[src/rtl/mem_stage_access.sv]
// ==========================================================================
// mem_stage_access : MEM stage; data-memory req/ack access plus MEM/WB regs
// Revision 1.0
// ==========================================================================
`default_nettype none

module mem_stage_access #(
  parameter int          ADDR_W    = 10,
  parameter logic [31:0] BASE_ADDR = 32'd1024,
  parameter int          TIMEOUT   = 15
) (
  input  logic              clk,
  input  logic              rst,
  input  logic              valid_in,
  input  logic              WB_en_in,
  input  logic              MEM_R_EN_in,
  input  logic              MEM_W_EN_in,
  input  logic [31:0]       ALU_result_in,
  input  logic [31:0]       ST_val_in,
  input  logic [4:0]        Dest_in,
  output logic              freeze,
  output logic              mem_req,
  output logic              mem_we,
  output logic [ADDR_W-1:0] mem_addr,
  output logic [31:0]       mem_wdata,
  input  logic              mem_ack,
  input  logic [31:0]       mem_rdata,
  output logic              valid_out,
  output logic              WB_en,
  output logic              MEM_R_EN,
  output logic [31:0]       ALU_result,
  output logic [31:0]       Mem_read_value,
  output logic [4:0]        Dest,
  output logic [1:0]        err
);

  localparam logic [0:0]       c_IDLE     = 1'b0;
  localparam logic [0:0]       c_ACCESS   = 1'b1;
  localparam int               c_CNT_W    = $clog2(TIMEOUT + 1);
  localparam logic [c_CNT_W-1:0] c_CNT_LAST = c_CNT_W'(TIMEOUT - 1);
  localparam logic [c_CNT_W-1:0] c_CNT_ONE  = c_CNT_W'(1);

  logic [0:0]         r_state;
  logic [0:0]         w_state_nxt;
  logic [c_CNT_W-1:0] r_cnt;

  logic        r_h_wb;
  logic        r_h_mr;
  logic [31:0] r_h_alu;
  logic [4:0]  r_h_dest;

  // Only the low ADDR_W+2 bits of the offset matter; a narrow subtract
  // yields the same bits as the full 32-bit wrapped difference.
  logic [ADDR_W+1:0] w_byte_off;
  logic              w_mem_op;
  logic              w_misaligned;
  logic              w_issue;
  logic              w_timeout;

  logic w_act_empty;
  logic w_act_pass;
  logic w_act_misalign;
  logic w_act_issue;
  logic w_act_done;
  logic w_act_timeout;
  logic w_act_wait;

  assign w_byte_off   = ALU_result_in[ADDR_W+1:0] - BASE_ADDR[ADDR_W+1:0];
  assign w_mem_op     = MEM_R_EN_in | MEM_W_EN_in;
  assign w_misaligned = (w_byte_off[1:0] != 2'b00);
  assign w_issue      = (r_state == c_IDLE) && valid_in && w_mem_op && !w_misaligned;
  assign w_timeout    = (r_state == c_ACCESS) && !mem_ack && (r_cnt == c_CNT_LAST);

  // State register
  always_ff @(posedge clk or negedge rst) begin
    if (!rst) begin
      r_state <= c_IDLE;
    end else begin
      r_state <= w_state_nxt;
    end
  end

  // Next-state logic
  always_comb begin
    w_state_nxt = r_state;
    case (r_state)
      c_IDLE: begin
        if (w_issue) begin
          w_state_nxt = c_ACCESS;
        end
      end
      c_ACCESS: begin
        if (mem_ack || w_timeout) begin
          w_state_nxt = c_IDLE;
        end
      end
      default: w_state_nxt = c_IDLE;
    endcase
  end

  // Output / action decode; an ack in the final counted cycle beats timeout
  always_comb begin
    w_act_empty    = 1'b0;
    w_act_pass     = 1'b0;
    w_act_misalign = 1'b0;
    w_act_issue    = 1'b0;
    w_act_done     = 1'b0;
    w_act_timeout  = 1'b0;
    w_act_wait     = 1'b0;
    freeze         = 1'b0;
    case (r_state)
      c_IDLE: begin
        if (!valid_in) begin
          w_act_empty = 1'b1;
        end else if (!w_mem_op) begin
          w_act_pass = 1'b1;
        end else if (w_misaligned) begin
          w_act_misalign = 1'b1;
        end else begin
          w_act_issue = 1'b1;
          freeze      = 1'b1;
        end
      end
      c_ACCESS: begin
        if (mem_ack) begin
          w_act_done = 1'b1;
        end else if (w_timeout) begin
          w_act_timeout = 1'b1;
          freeze        = 1'b1;
        end else begin
          w_act_wait = 1'b1;
          freeze     = 1'b1;
        end
      end
      default: begin
        freeze = 1'b0;
      end
    endcase
  end

  // Timeout counter
  always_ff @(posedge clk or negedge rst) begin
    if (!rst) begin
      r_cnt <= '0;
    end else if (w_act_issue || w_act_done || w_act_timeout) begin
      r_cnt <= '0;
    end else if (w_act_wait) begin
      r_cnt <= r_cnt + c_CNT_ONE;
    end
  end

  // Memory interface and holding registers
  always_ff @(posedge clk or negedge rst) begin
    if (!rst) begin
      mem_req   <= 1'b0;
      mem_we    <= 1'b0;
      mem_addr  <= '0;
      mem_wdata <= '0;
      r_h_wb    <= 1'b0;
      r_h_mr    <= 1'b0;
      r_h_alu   <= '0;
      r_h_dest  <= '0;
    end else if (w_act_issue) begin
      mem_req   <= 1'b1;
      mem_we    <= MEM_W_EN_in;
      mem_addr  <= w_byte_off[ADDR_W+1:2];
      mem_wdata <= ST_val_in;
      r_h_wb    <= WB_en_in;
      r_h_mr    <= MEM_R_EN_in & ~MEM_W_EN_in;
      r_h_alu   <= ALU_result_in;
      r_h_dest  <= Dest_in;
    end else if (w_act_done || w_act_timeout) begin
      mem_req <= 1'b0;
      mem_we  <= 1'b0;
    end
  end

  // MEM/WB registers
  always_ff @(posedge clk or negedge rst) begin
    if (!rst) begin
      valid_out      <= 1'b0;
      WB_en          <= 1'b0;
      MEM_R_EN       <= 1'b0;
      ALU_result     <= '0;
      Mem_read_value <= '0;
      Dest           <= '0;
    end else if (w_act_empty || w_act_issue) begin
      valid_out <= 1'b0;
      WB_en     <= 1'b0;
    end else if (w_act_pass) begin
      valid_out  <= 1'b1;
      WB_en      <= WB_en_in;
      MEM_R_EN   <= 1'b0;
      ALU_result <= ALU_result_in;
      Dest       <= Dest_in;
    end else if (w_act_misalign || w_act_timeout) begin
      valid_out <= 1'b1;
      WB_en     <= 1'b0;
    end else if (w_act_done) begin
      valid_out  <= 1'b1;
      WB_en      <= r_h_wb;
      MEM_R_EN   <= r_h_mr;
      ALU_result <= r_h_alu;
      Dest       <= r_h_dest;
      if (r_h_mr) begin
        Mem_read_value <= mem_rdata;
      end
    end
  end

  // Sticky error flags
  always_ff @(posedge clk or negedge rst) begin
    if (!rst) begin
      err <= 2'b00;
    end else begin
      if (w_act_misalign) begin
        err[0] <= 1'b1;
      end
      if (w_act_timeout) begin
        err[1] <= 1'b1;
      end
    end
  end

endmodule

`default_nettype wire

[config.mk]
export PLATFORM = ihp-sg13g2
export DESIGN_NAME = mem_stage_access
export DESIGN_NICKNAME = d
export VERILOG_FILES = /design/src/rtl/mem_stage_access.sv
export SDC_FILE = /design/constraint.sdc
export NUM_CORES = 1
export LEC_CHECK = 0
export ABC_AREA = 1
export BUFFER_PORTS_ARGS = -buffer_cell sg13g2_buf_2
export CAP_MARGIN = 40
export CORE_MARGIN = 20
export CORE_UTILIZATION = 55
export DETAILED_ROUTE_END_ITERATION = 7
export PLACE_DENSITY = 0.95
export SLEW_MARGIN = 15
export SYNTH_ARGS = -nofsm -noshare
export SYNTH_HDL_FRONTEND = slang
export SYNTH_SLANG_ARGS = --single-unit
[constraint.sdc]
create_clock -name clk -period 2.55 [get_ports clk]
set_input_delay 0.255 -clock clk [delete_from_list [all_inputs] [get_ports clk]]
set_output_delay 0.255 -clock clk [all_outputs]
set_load 0.03 [all_outputs]
==> After elaboration in Yosys (flattened, before gate mapping) <==
Cells that the tools add are included.
{ "totals": {"regBits": 162, "inputBits": 108, "out_inout_bits": 119, "word_cells": 97} }
{ "op_classes": {"n_addsub": 2, "n_eq_ne": 2, "muxes": 48, "n_bitwise": 7, "reduce_logical": 20} }
{ "op_table": {"columns": ["op", "n"], "rows": [
  ["32-bit 2-to-1 mux", 3],
  ["1-bit 2-to-1 mux", 38],
  ["5-bit 2-to-1 mux", 3],
  ["12-bit by 11-bit subtractor with 12-bit output (second input constant)", 1],
  ["4-bit 2-to-1 mux", 2],
  ["2-bit nonzero test", 4],
  ["1-bit logical OR", 6],
  ["1-bit logical AND", 5],
  ["1-bit NOT", 5],
  ["5-bit AND reduction", 1],
  ["4-bit by 1-bit adder with 4-bit output (second input constant)", 1],
  ["4-bit == test (second input constant)", 1],
  ["1-bit case mux with 2 select lines", 2],
  ["4-bit nonzero test", 1],
  ["3-bit AND reduction", 1],
  ["1-bit zero test", 2],
  ["2-bit inequality test (second input constant)", 1],
  ["1-bit bitwise AND", 1],
  ["1-bit OR", 1]
]} }

==> Depth between registers and ports, before layout <==
Gate-level depths: netlist (run 1).
{ "depth": {"depth_word": 10, "depth_mapped": 11, "ltp_nobuf": 10} }

==> Least setup slack after synthesis (run 1) <==
No wires, ideal clock.
{ "synth_timing": {"path_kind": "input to output", "startpoint": "in MEM_R_EN_in", "endpoint": "out freeze", "arrival_time_ps": 829, "required_time_ps": 2295, "path_slack_ps": 1466, "cell_stages": 6, "path_buffers": 2, "path_cell_list": "nor2_2 -> nor2_2 -> nand2_2 -> buf_4 -> buf_8 -> o21ai_1"} }
{ "synth_via": {"elab_chain_cells": 4} }
{ "synth_rtl": {"columns": ["element", "line_no", "source"], "rows": [
  ["start, declared", "16", "input logic MEM_R_EN_in,"],
  ["1-bit OR", "69", "assign w_mem_op = MEM_R_EN_in | MEM_W_EN_in;"],
  ["1-bit 2-to-1 mux", "115", "end else if (!w_mem_op) begin"],
  ["1-bit 2-to-1 mux", "113", "if (!valid_in) begin"],
  ["1-bit case mux with 2 select lines", "111", "case (r_state)"],
  ["end, declared", "21", "output logic freeze,"]
]} }
Every way passes these cells.

==> Worst setup path after layout (run 1) <==
{ "layout_timing": {"startpoint": "reg r_state", "endpoint": "reg ALU_result[24]"} }
{ "layout_via": {"elab_chain_cells": 8} }
{ "layout_rtl": {"columns": ["element", "line_no", "source"], "rows": [
  ["start, declared", "43", "logic [0:0] r_state;"],
  ["start signal, assigned", "77", "r_state <= c_IDLE;"],
  ["start signal, assigned", "79", "r_state <= w_state_nxt;"],
  ["1-bit logical AND (2 in series)", "72", "assign w_timeout = (r_state == c_ACCESS) && !mem_ack && (r_cnt == c_CNT_LAST);"],
  ["1-bit 2-to-1 mux", "127", "end else if (w_timeout) begin"],
  ["1-bit 2-to-1 mux", "125", "if (mem_ack) begin"],
  ["1-bit 2-to-1 mux", "111", null],
  ["1-bit logical OR", "196", "end else if (w_act_misalign || w_act_timeout) begin"],
  ["2-bit inequality test (no source line)", null, null],
  ["3-bit AND reduction (no source line)", null, null],
  ["end signal, assigned", "194", "ALU_result <= ALU_result_in;"],
  ["end signal, assigned", "203", "ALU_result <= r_h_alu;"],
  ["end, declared", "31", "output logic [31:0] ALU_result,"]
]} }
Several ways; a longest one is shown, not always the timed one.
A chain may end at the register's enable or synchronous reset.

==> results of run 1 <==
-- critical path, cell delays in order, from the launching register on --
cell,delay [ns]
dfrbpq_1,0.21
inv_4,0.04
nand2_2,0.07
inv_2,0.04
nand2_2,0.08
nand2_2,0.11
buf_1,0.16
buf_1,0.17
buf_1,0.20
buf_1,0.23
o21ai_1,0.11
-- layout by cell type (no fill, tap or decap), types with 4 or more instances in the layout --
cell type  instances
nor2_1             4
nand3_1            8
buf_1             60
nand2_2            9
a22oi_1           38
nand2_1           13
o21ai_1           41
inv_1             53
mux2_1            98
buf_2            227
nor2_2             5
buf_8             33
dfrbpq_1         154
a21oi_1            5
buf_16            16
-- per-stage QoR --
stage	instances	area, um2	hold slack [ns]
floorplan	472	11400	0.258
global placement	727	13500	0.267
detailed placement	727	13500	0.278
CTS	782	15000	0.0558
global route	782	15000	0.0356
finish	782	15000	0.0613
-- worst paths after layout --
path                                                  end  slack (ns)  cells past startpoint                   start
setup / recovery               ALU_result[24]$_DFFE_PN0P_        1.01                     10       r_state$_DFF_PN0_
min in group asynchronous  Mem_read_value[25]$_DFFE_PN0P_        0.25                      2                     rst
hold reg to reg                    r_h_alu[1]$_DFFE_PN0P_        0.29                      1  r_h_alu[1]$_DFFE_PN0P_
setup reg to reg               ALU_result[24]$_DFFE_PN0P_        1.01                     10       r_state$_DFF_PN0_
max in group asynchronous       mem_wdata[14]$_DFFE_PN0P_        1.64                      4                     rst
hold / removal                    mem_addr[9]$_DFFE_PN0P_        0.06                      2       ALU_result_in[11]
-- routing by layer --
metal / share of wire, % / GRT usage (%) / routed length, um / up-vias
Metal3: 37 / 14.0 / 10200 / 112
Metal4: 2.7 / 0 / 729 / 0
Metal5: 0 / 0 / 0 / -
Metal1: - / - / - / 2357
Metal2: 60 / 31.1 / 16300 / 2339
-- registers in the layout (all words and copies together), names as in the netlist, 2 cells and up --
register and flops:
err 2, ALU_result 32, Dest 5, mem_wdata 32
r_cnt 4, r_h_alu 24, r_h_dest 5, Mem_read_value 32
mem_addr 10
-- area by class of cell --
| type | count | area [um2] | area share [%] |
|---|---|---|---|
| Sequential cell | 154 | 7540 | 50.3 |
| Multi-Input combinational cell | 234 | 3100 | 20.7 |
| Timing Repair Buffer | 287 | 2490 | 16.6 |
| Clock buffer | 49 | 1500 | 10.0 |
| Inverter | 52 | 307 | 2.05 |
| Clock inverter | 6 | 32.7 | 0.218 |
-- logic make-up (layout without fill, tap and decap cells) --
kind of cell / count (synthesis) / count (layout) / synth area share, %
mux: 98 / 98 / 15.6
simple gates: 47 / 47 / 3.76
buf+inv: 84 / 394 / 6.55
compound gates: 87 / 87 / 7.62
xor+xnor: 2 / 2 / 0.255
flops: 154 / 154 / 66.2
-- where the power goes --
part           switching [W]  internal, W
registers           0.000415      0.00476
logic                0.00156      0.00103
clock network       0.000820      0.00186
total                0.00280      0.00766
==> impl_summary.md, run 1 <==
Worst setup path
STA classifies the critical path startpoint as a flip-flop. The largest fanout on the critical path is 8. The worst setup path is of the reg -> reg kind. The required time of the critical path is roughly 2.8 ns. STA classifies the critical path endpoint as a flip-flop. Data on the critical path arrives at its endpoint at 1.78 ns.

Global routing
The number of antenna violations at the first check in global routing came to 0. The remaining global-route overflow is 0. Across every metal layer, demand over resource in global routing totals a little over a tenth. Entering global routing, the biggest net connects 17 pins.

The global-route wire length before repair is 40,000 um. The via count of the first global-routing pass is 5,078.

Floorplan
The full die area is 33,800 um2. The height of the chip is about 180 um. The number of tap instances is 0.

The initial core utilization is 56.8%. The region available for standard cell placement spans around 20,000 um2. The horizontal die dimension is 184 um. 227 I/O pins were placed. The row count is 37.

Logic synthesis
By area the synthesized netlist is led by dfrbpq_1 66%, mux2_1 16%, a22oi_1 3.6%. The cell count after synthesis is 472. The number of different library cells in the post-synthesis netlist is 25.

By count the netlist is led by 154 x dfrbpq_1, 98 x mux2_1, 47 x inv_1, 41 x o21ai_1, 38 x a22oi_1. The combined area of all synthesized cells is roughly 11,000 um2. The post-synthesis sequential area ratio is between 60% and 70%. The leading cell type by number of instances after synthesis is dfrbpq_1. The synthesized area per cell is about 24 um2. In the synthesized netlist the dominant register cell turns out to be dfrbpq_1. The synthesis-stage register bit count is between 150 and 200.

The area fraction of the dominant cell type after synthesis is between 60% and 70%. The largest total area in the synthesized netlist belongs to dfrbpq_1. For this run, the number of Yosys warnings is 1.

The total nets after synthesis is just under 600.

Place
The worst setup timing slack at the placement stage is between 0.9 and 1 ns. The placed wire-length estimate after detailed placement is approximately 21,000 um. The placer's final routability congestion estimate is about 0.55. The count of input and output buffers is 226.

STA
At the pin with the least slew margin, the transition time is around 0.43 ns. The worst path uses between 60% and 70% of the clock period. The number of hold violations in the final report is 0. The worst pin sits at a relative slew slack of between 80 and 90%.

The highest attainable clock frequency is ~650 MHz. After routing, the total negative slack on setup checks comes to 0 ns. Setup repair after global routing left no endpoint under its margin. Between clock sinks in the finished design, the worst skew comes to about 0.015 ns.

The total count of max-transition violations in the final report is 0. The final worst slack is ~1.0 ns. The max-fanout violation count is 1. The smallest clock period supported by the final layout is computed as about 1.5 ns.

The number of endpoints failing setup at the final stage is 0.

Clock tree
Counting the buffers created by CTS gives 49. TritonCTS built the clock tree. The maximum number of buffers from clock root to sink is 3. The clock tree synthesis step divided the H-tree into 5 levels. Hold repair after CTS inserted 0 buffers. The number of clock sinks is 154. The clock-pin transition on the worst setup and hold timing paths is roughly 0.03 ns. Clock latency on the worst-skew pair, taken at its later pin, is ~0.37 ns. The number of instances resized during post-cts repair is 0.

After clock tree synthesis, the setup repair step added 0 buffers. The buffer cell driving the clock tree root is buf_8.

Hold path
The worst hold-check path type is in -> reg.

Pwr
The maximum ir drop on the vdd rail is approximately 5100 uV. Power spread over the standard cell area amounts to around 700 nW/um2. The static leakage is 469 nW. The completed layout was analyzed and its total power is 0.0105 W.

Drt
In the routed design, unresolved DRC markers number 0. The first-pass iteration count of the detailed router is 4. Detailed routing inserted a total of 4,808 vias. The first routing iteration left 320 violations. The via density per instance is around 6.1. The final wirelength is approximately 27,000 um. The routed length per instance is roughly 35 um.

The detail route stage leaves a number of antenna-violating nets equal to 0.

Finish
The number of antenna diodes in the final layout is 0. For this run, the share of the core covered by cells in the final layout is 74.7%. The share of cells above drive strength 1 is 37.9%. Counting the fill cells in the layout gives 739. The area overhead of the layout relative to synthesis is 31.5%. The number of nets in the layout is roughly 900.

Outcome
The checks that failed: fanout limit. The flow ran to the end, but the final reports show violations.

Flow run
Max-cap violations in this run came to 0.
No activity file was read; power rests on OpenSTA's default activity.
==> run 2: changes to the inputs <==
- CORE_UTILIZATION: 55 -> 46
- PLACE_DENSITY: 0.95 -> 0.89
- clock period: 2.55 -> 1.3 ns (I/O delays scaled with it)
==> run 2 against run 1 <==
  * Largest cell class unchanged
  * The flow still finishes with violations (fanout limit)
  * Via count grew 12%
  * Clock-buffer cell count stayed put
  * Utilization fell by 3.4 points
  * Sequential power is 97% higher
  * Largest power group unchanged
  * Power grew 99%
==> impl_summary.md, run 2 (synthesis results as in run 1) <==
Outcome
The flow ran to the end, but the final reports show violations. The final reports fail on fanout limit.

STA
The number of hold violations in the final report is 0. The measured slew at the worst slew-check pin is between 0.2 and 0.3 ns. Based on the critical path, the design can be clocked at up to 818 MHz.

The max-fanout violation count was 1. The number of endpoints failing setup at the final stage is 0. The final worst slack is slightly below 0.08 ns. The share of the cycle needed by the critical path after routing is 94.0%. The total count of max-transition violations in the final report is 0. The worst slew slack as a fraction of its limit is between 80% and 90%. Summed over all failing endpoints, the final setup total negative slack is 0 ns.

Setup repair after global routing could not meet its margin everywhere. The clock period minus worst slack is 1.22 ns. The final worst clock skew is 0.00757 ns.

Worst setup path
The number of buffers and inverters on the critical path is 3. The sort of element at the start of the critical path is a flip-flop. The worst path arrival time is around 1.1 ns. The type of destination of the critical path is an output port. The kind of cell with the highest combined delay along the critical path is buffers and inverters. In this design, the critical path's most frequently occurring cell is nand2_2. Traced cell by cell, the critical path runs through inv_4 > nand2_2 > nor2_2 > nand2_2 > buf_4 > o21ai_1 > buf_2. For this design, the slowest cell found on the critical path is dfrbpq_2.

On the worst path, the slowest cell contributes a delay of 0.20 ns. The required time of the critical path is 1.17 ns. The largest fanout on the critical path is 5. The path type of the worst setup path is reg -> out.

Global routing
The number of antenna violations at the first check in global routing is 0. The Metal4 global-route usage is less than 1%. Global routing used around 28% of the available Metal2 tracks. The first global-routing pass estimated around 44,000 um of wire. The layer flagged by global routing as most heavily used is Metal2. In the global route stage, overall resource usage came out at slightly above 10%. The remaining global-route overflow is 0. The via count of the first global-routing pass came to around 5,600. Entering global routing, the biggest net connects 17 pins. For this run, global-route usage on Metal3 was measured as 14.2%.

Finish
The count of fill cells added during filler insertion is roughly 900. In the final layout, the share of cells above drive strength 1 is 35.8%. The number of diodes added for antenna fixing is 0.

For this run, the number of standard cells in the final layout without fillers is ~900. For this run, the post-layout net count is roughly 1,000. The area overhead of the layout relative to synthesis is 48.3%. In the final layout, the multi-input gates occupy 3100 um2.

The most common library cell in the layout ignoring fill and taps is buf_2. Across the whole layout, storage elements account for ~7500 um2. The library cells used most frequently in the layout, excluding fill and tap cells, are 245 x buf_2, 153 x dfrbpq_1, 103 x dlygate4sd3_1.

The largest registers in the layout are ALU_result: 32 flops, Mem_read_value: 32 flops, mem_wdata: 32 flops.

Pwr
The cell-internal power is between 0.015 and 0.02 W. Of the total power, registers draw 48.8%. The switching part of the total is a little over a quarter. The power spent charging and discharging nets is about 0.0056 W.

The proportion of power drawn by the clock network is 25.4%. Dividing total power by cell area gives a power density of approximately 1200 nW/um2. Per report_power, the combinational group accounts for approximately 26% of the total. For this design the static power due to leakage is around 620 nW.

Across the VDD grid, the largest voltage drop is ~24,000 uV.

Clock tree
The number of buffers inserted during clock tree synthesis is about 50. The number of H-tree branching levels is 5. The tree is rooted in a buf_8. The number of clock sinks is 154. The TritonCTS clock tree is done.

The clock-pin transition on the worst setup and hold timing paths is around 0.030 ns. The source-to-sink clock delay at the later pin of the worst-skew pair is about 0.37 ns. The maximum number of buffers from clock root to sink is 3.

Floorplan
The standard cell core area is between 20,000 and 25,000 um2. The height of the chip is between 150 and 200 um. The die is 197 um wide. The floorplan step defined a die boundary enclosing roughly 40,000 um2.

In this run the core area contains 40 standard-cell rows. For this configuration, the core starts out at a cell density of around half. Across the placement rows, the number of tap cells is 0.

For this design the top-level I/O count stands at 227.

Drt
The routed length per instance is ~34 um. The final wirelength is approximately 31,000 um. The detailed router's first-iteration violation count is 380.

In the routed design, unresolved DRC markers number 0. Dividing the detail-routed via count by the number of cells gives around 6. The number of nets still failing antenna checks after routing is 0.

The Metal3 wire length is around 12,000 um. Across all layers, the routed design uses ~5,400 vias. Before antenna repair, the detailed router went through 6 iterations. The sum of routed wire segments on Metal2 is around 17,000 um. The detailed-routed wire length on Metal4 is 1280 um.

Place
The worst setup timing slack at the placement stage is 0.0820 ns. Summed over all nets, the half-perimeter wirelength after detailed placement is between 15,000 and 20,000 um. Routability-driven placement finished with a final weighted congestion of roughly 0.57. The count of input and output buffers is approximately 230. The number of placed instances with taps included is around 740.

Hold path
The worst hold path belongs to the class in -> reg.

Flow run
The tool flagged a number of max-cap violations equal to 0.
-- run 2: timing repair --
action	CTS	global route
setup endpoints to repair	1	26
endpoints found under the hold margin	140	0
pin swaps	0	1
resized for setup	0	3
hold buffers	103	0
setup buffers	1	1
-- run 2: path summary, 6_finish.rpt --
| path | from | endpoint | slack, ns | cells after the start |
|---|---|---|---|---|
| max in group asynchronous | rst | ALU_result[24]$_DFFE_PN0P_ | 0.37 | 5 |
| max | r_state$_DFF_PN0_ | freeze | 0.08 | 7 |
| min reg2reg | r_h_alu[1]$_DFFE_PN0P_ | r_h_alu[1]$_DFFE_PN0P_ | 0.28 | 1 |
| min in group asynchronous | rst | r_cnt[3]$_DFFE_PN0P_ | 0.35 | 2 |
| max reg2reg | r_state$_DFF_PN0_ | mem_wdata[6]$_DFFE_PN0P_ | 0.08 | 8 |
| min | MEM_W_EN_in | r_h_mr$_DFFE_PN0P_ | 0.02 | 4 |
-- run 2: layout make-up --
cell class | count | area share, %
Multi-Input combinational cell | 234 | 18.4
Clock inverter | 6 | 0.193
Timing Repair Buffer | 407 | 26.1
Clock buffer | 49 | 8.90
Inverter | 52 | 1.81
Sequential cell | 154 | 44.6
-- run 2: worst min-delay path, cell delays in order --
cell,delay (ns)
buf_2,0.07
nand2_1,0.05
inv_1,0.07
a21oi_1,0.04
-- run 2: power by group through the flow --
| stage | clock network (W) | registers, W | logic (W) |
|---|---|---|---|
| detailed placement | 0 | 0.0101 | 0.00505 |
| global route | 0.00556 | 0.0103 | 0.00572 |
| CTS | 0.00527 | 0.0101 | 0.00530 |
| floorplan | 0 | 0.0114 | 0.00178 |
| global placement | 0 | 0.0100 | 0.00499 |
| finish | 0.00529 | 0.0102 | 0.00538 |
-- run 2: per-stage QoR --
step | area [um2] | power (W) | utilization [%] | hold WS [ns]
floorplan | 11400 | 0.0132 | - | 0.209
global placement | 13700 | 0.0150 | 57.5 | 0.274
detailed placement | 13700 | 0.0152 | 57.5 | 0.271
CTS | 16900 | 0.0207 | 71.1 | 0.00539
global route | 16900 | 0.0216 | 71.2 | 0.0295
finish | 16900 | 0.0208 | 71.2 | 0.0223
-- run 2: routing by layer --
metal,vias up,share of wire (%)
Metal4,3,4.2
Metal2,2604,57
Metal5,-,0.078
Metal3,170,39
Metal1,2601,-
==> run 3: changes to the inputs <==
- BUFFER_PORTS_ARGS: -buffer_cell sg13g2_buf_2 -> unset
- CORE_UTILIZATION: 46 -> 55
- DONT_BUFFER_PORTS: unset -> 1
- SETUP_SLACK_MARGIN: unset -> 0.1
- SLEW_MARGIN: 15 -> unset
==> run 3 against run 2 <==
  * The run ends with hold timing, fanout limit unresolved
  * Non-clock buffer count down 256
  * Global-route usage barely moved
  * Sequential share of layout area up 6.9 points
  * Via count fell by 18%
  * Cell count shrank 28%
  * Highest routed layer is now Metal4
==> impl_summary.md, run 3 (synthesis results as in run 1) <==
Floorplan
Once the floorplan was initialized, standard cells occupied 56.8% of the core. The height of the chip is roughly 180 um. The number of tap instances is 0. around 230 I/O pins were placed.

The full die area is roughly 34,000 um2. The standard cell core area is ~20,000 um2. The horizontal die dimension is between 150 and 200 um.

The row count is 37.

STA
For the pin with the worst max-slew slack, the measured transition is 0.706 ns. The max-fanout violation count came to 2. The total count of max-transition violations in the final report is 0. Summed over all failing endpoints, the final setup total negative slack is 0 ns. On the final layout, the worst hold slack is -0.106 ns.

The highest attainable clock frequency is approximately 820 MHz. The share of the cycle needed by the critical path after routing is a little over nine tenths. The number of hold violations in the final report was between 100 and 150.

In the post-route analysis, the smallest setup slack over all paths is between 0.08 and 0.09 ns. The number of endpoints failing setup at the final stage is 0. Across the routed clock network, the largest skew measured is between 0.007 and 0.008 ns. The clock period minus worst slack is 1.22 ns. The worst slew slack as a fraction of its limit is 71.9%. Setup repair after global routing could not meet its margin everywhere.

Finish
Compared with the post-synthesis result, the final layout area differs by 28.4%. Cells with a size suffix above 1 make up between 10% and 20% of the layout. The non-filler instance count after layout is ~650. The number of nets in the layout is 750. In the final layout, the registers with the most flip-flops are ALU_result: 32 flops, Mem_read_value: 32 flops, mem_wdata: 32 flops.

0 antenna diodes ended up in the layout. The most common library cell in the layout ignoring fill and taps is dfrbpq_1. The top cell types in the final layout, fill and taps aside, are 153 x dfrbpq_1, 104 x dlygate4sd3_1, 98 x mux2_1.

Drt
The via density per instance is 6.83. In the routed design, unresolved DRC markers number 0. Wire segments on Metal3 add up to 9710 um in the final route. The routed length per instance is between 40 and 50 um. The highest routed metal layer is Metal4. The first-pass iteration count of the detailed router is 5. The final wirelength is around 27,000 um.

The final route contains about 4,400 vias. The sum of routed wire segments on Metal2 is approximately 16,000 um. The detailed router finished its first iteration with roughly 300 violations.

The detailed-routed wire length on Metal4 is between 800 and 900 um. Once detail routing completed, the nets flagged for antenna violations numbered 0.

Clock tree
TritonCTS built the clock tree. The number of buffers inserted during clock tree synthesis is 49. The number of H-tree branching levels is 5. The maximum number of buffers from clock root to sink is 3. The clock-pin transition on the worst setup and hold timing paths is around 0.03 ns.

The source-to-sink clock delay at the later pin of the worst-skew pair is 0.37 ns. The buffer cell driving the clock tree root is buf_8. The number of clock sinks is around 150.

Worst setup path
The sort of element at the start of the critical path is a flip-flop. The worst flop-to-flop path startpoint is r_state$_DFF_PN0_. The critical path launch point is r_state$_DFF_PN0_. Data on the critical path is required at its endpoint by roughly 1.2 ns. The path type of the worst setup path is reg -> out. In this run the worst path has a maximum fanout of 5. STA classifies the critical path endpoint as an output port. Data on the critical path arrives at its endpoint at around 1.1 ns.

Global routing
The remaining global-route overflow is 0. The first global-routing pass estimated 38,000 um of wire. The aggregate global-route resource usage is between 10% and 20%. The largest net degree at the start of global routing is around 160.

The number of antenna violations at the first check in global routing is 0. The via count of the first global-routing pass came to 4,474.

Outcome
The run finished, with violations left. The checks that failed: hold timing, fanout limit.

Place
Routability-driven placement finished with a final weighted congestion of between 0.5 and 0.6. The worst setup timing slack at the placement stage is 0.124 ns. The count of buffers added on input and output ports is 0.

The placed wire-length estimate after detailed placement is between 15,000 and 20,000 um. Once placement completed, the tool counted placed cells totaling slightly below 500.

Flow run
Max-cap violations in this run came to 0.

Pwr
The maximum ir drop on the vdd rail is 15,600 uV. The static leakage is 500 nW. Power spread over the standard cell area amounts to 1340 nW/um2.

Hold path
The path class of the tightest hold or removal check is in -> async.
-- run 3: cell types whose count changed in the layout (fill, tap and decap cells not counted) --
cell           delta
buf_2           -233
buf_1            -23
buf_4             -1
dlygate4sd3_1     +1
inv_1             -1
inv_4             +1
-- run 3: power breakdown --
group	switching [W]	total, W	internal [W]
Clock	0.00163	0.00528	0.00366
Combinational	0.000938	0.00225	0.00131
Sequential	0.00271	0.0121	0.00936
-- run 3: layer usage --
metal | GRT usage [%] | up-vias
Metal5 | 0 | -
Metal4 | 0.175 | 0
Metal3 | 13.1 | 126
Metal2 | 30.2 | 2195
Metal1 | - | 2094
-- run 3: cell type report --
| type | instances | area [um2] |
|---|---|---|
| Clock buffer | 49 | 1500 |
| Clock inverter | 6 | 32.7 |
| Fill cell | 720 | 5440 |
| Inverter | 52 | 312 |
| Multi-Input combinational cell | 234 | 3100 |
| Sequential cell | 154 | 7550 |
| Timing Repair Buffer | 151 | 2130 |
-- run 3: critical path, cell delays in order, from the launching register on --
cell and delay [ns]:
dfrbpq_2 0.20, inv_4 0.03, nand2_2 0.06, nor2_2 0.08
nand2_2 0.09, buf_8 0.10, o21ai_1 0.04, buf_2 0.14
-- run 3: path summary, 6_finish.rpt --
kind                            depth (start not counted)  slack [ns]                             end
worst max-delay path                                    7        0.08                          freeze
max in group asynchronous                               1        0.38         r_h_alu[28]$_DFFE_PN0P_
worst min register to register                          1        0.28          r_h_alu[1]$_DFFE_PN0P_
min in group clk                                        3        0.04              err[0]$_DFFE_PN0P_
worst min-delay path                                    0       -0.11  Mem_read_value[12]$_DFFE_PN0P_
worst max register to register                          8        0.14         mem_addr[4]$_DFFE_PN0P_
-- run 3: timing repair --
action	in CTS	in global routing
hold buffers	103	1
setup endpoints to repair	3	69
resized for setup	3	8
endpoints found under the hold margin	232	26
setup buffers	2	3
pin swaps	1	1
-- run 3: per-stage QoR --
step / power [W] / area [um2] / util (%)
final: 0.0196 / 14600 / 72.9
after global routing: 0.0202 / 14600 / 72.9
after global placement: 0.0138 / 11300 / 56.4
after detailed placement: 0.0139 / 11300 / 56.4
after CTS: 0.0194 / 14600 / 72.6
after floorplan: 0.0132 / 11400 / -
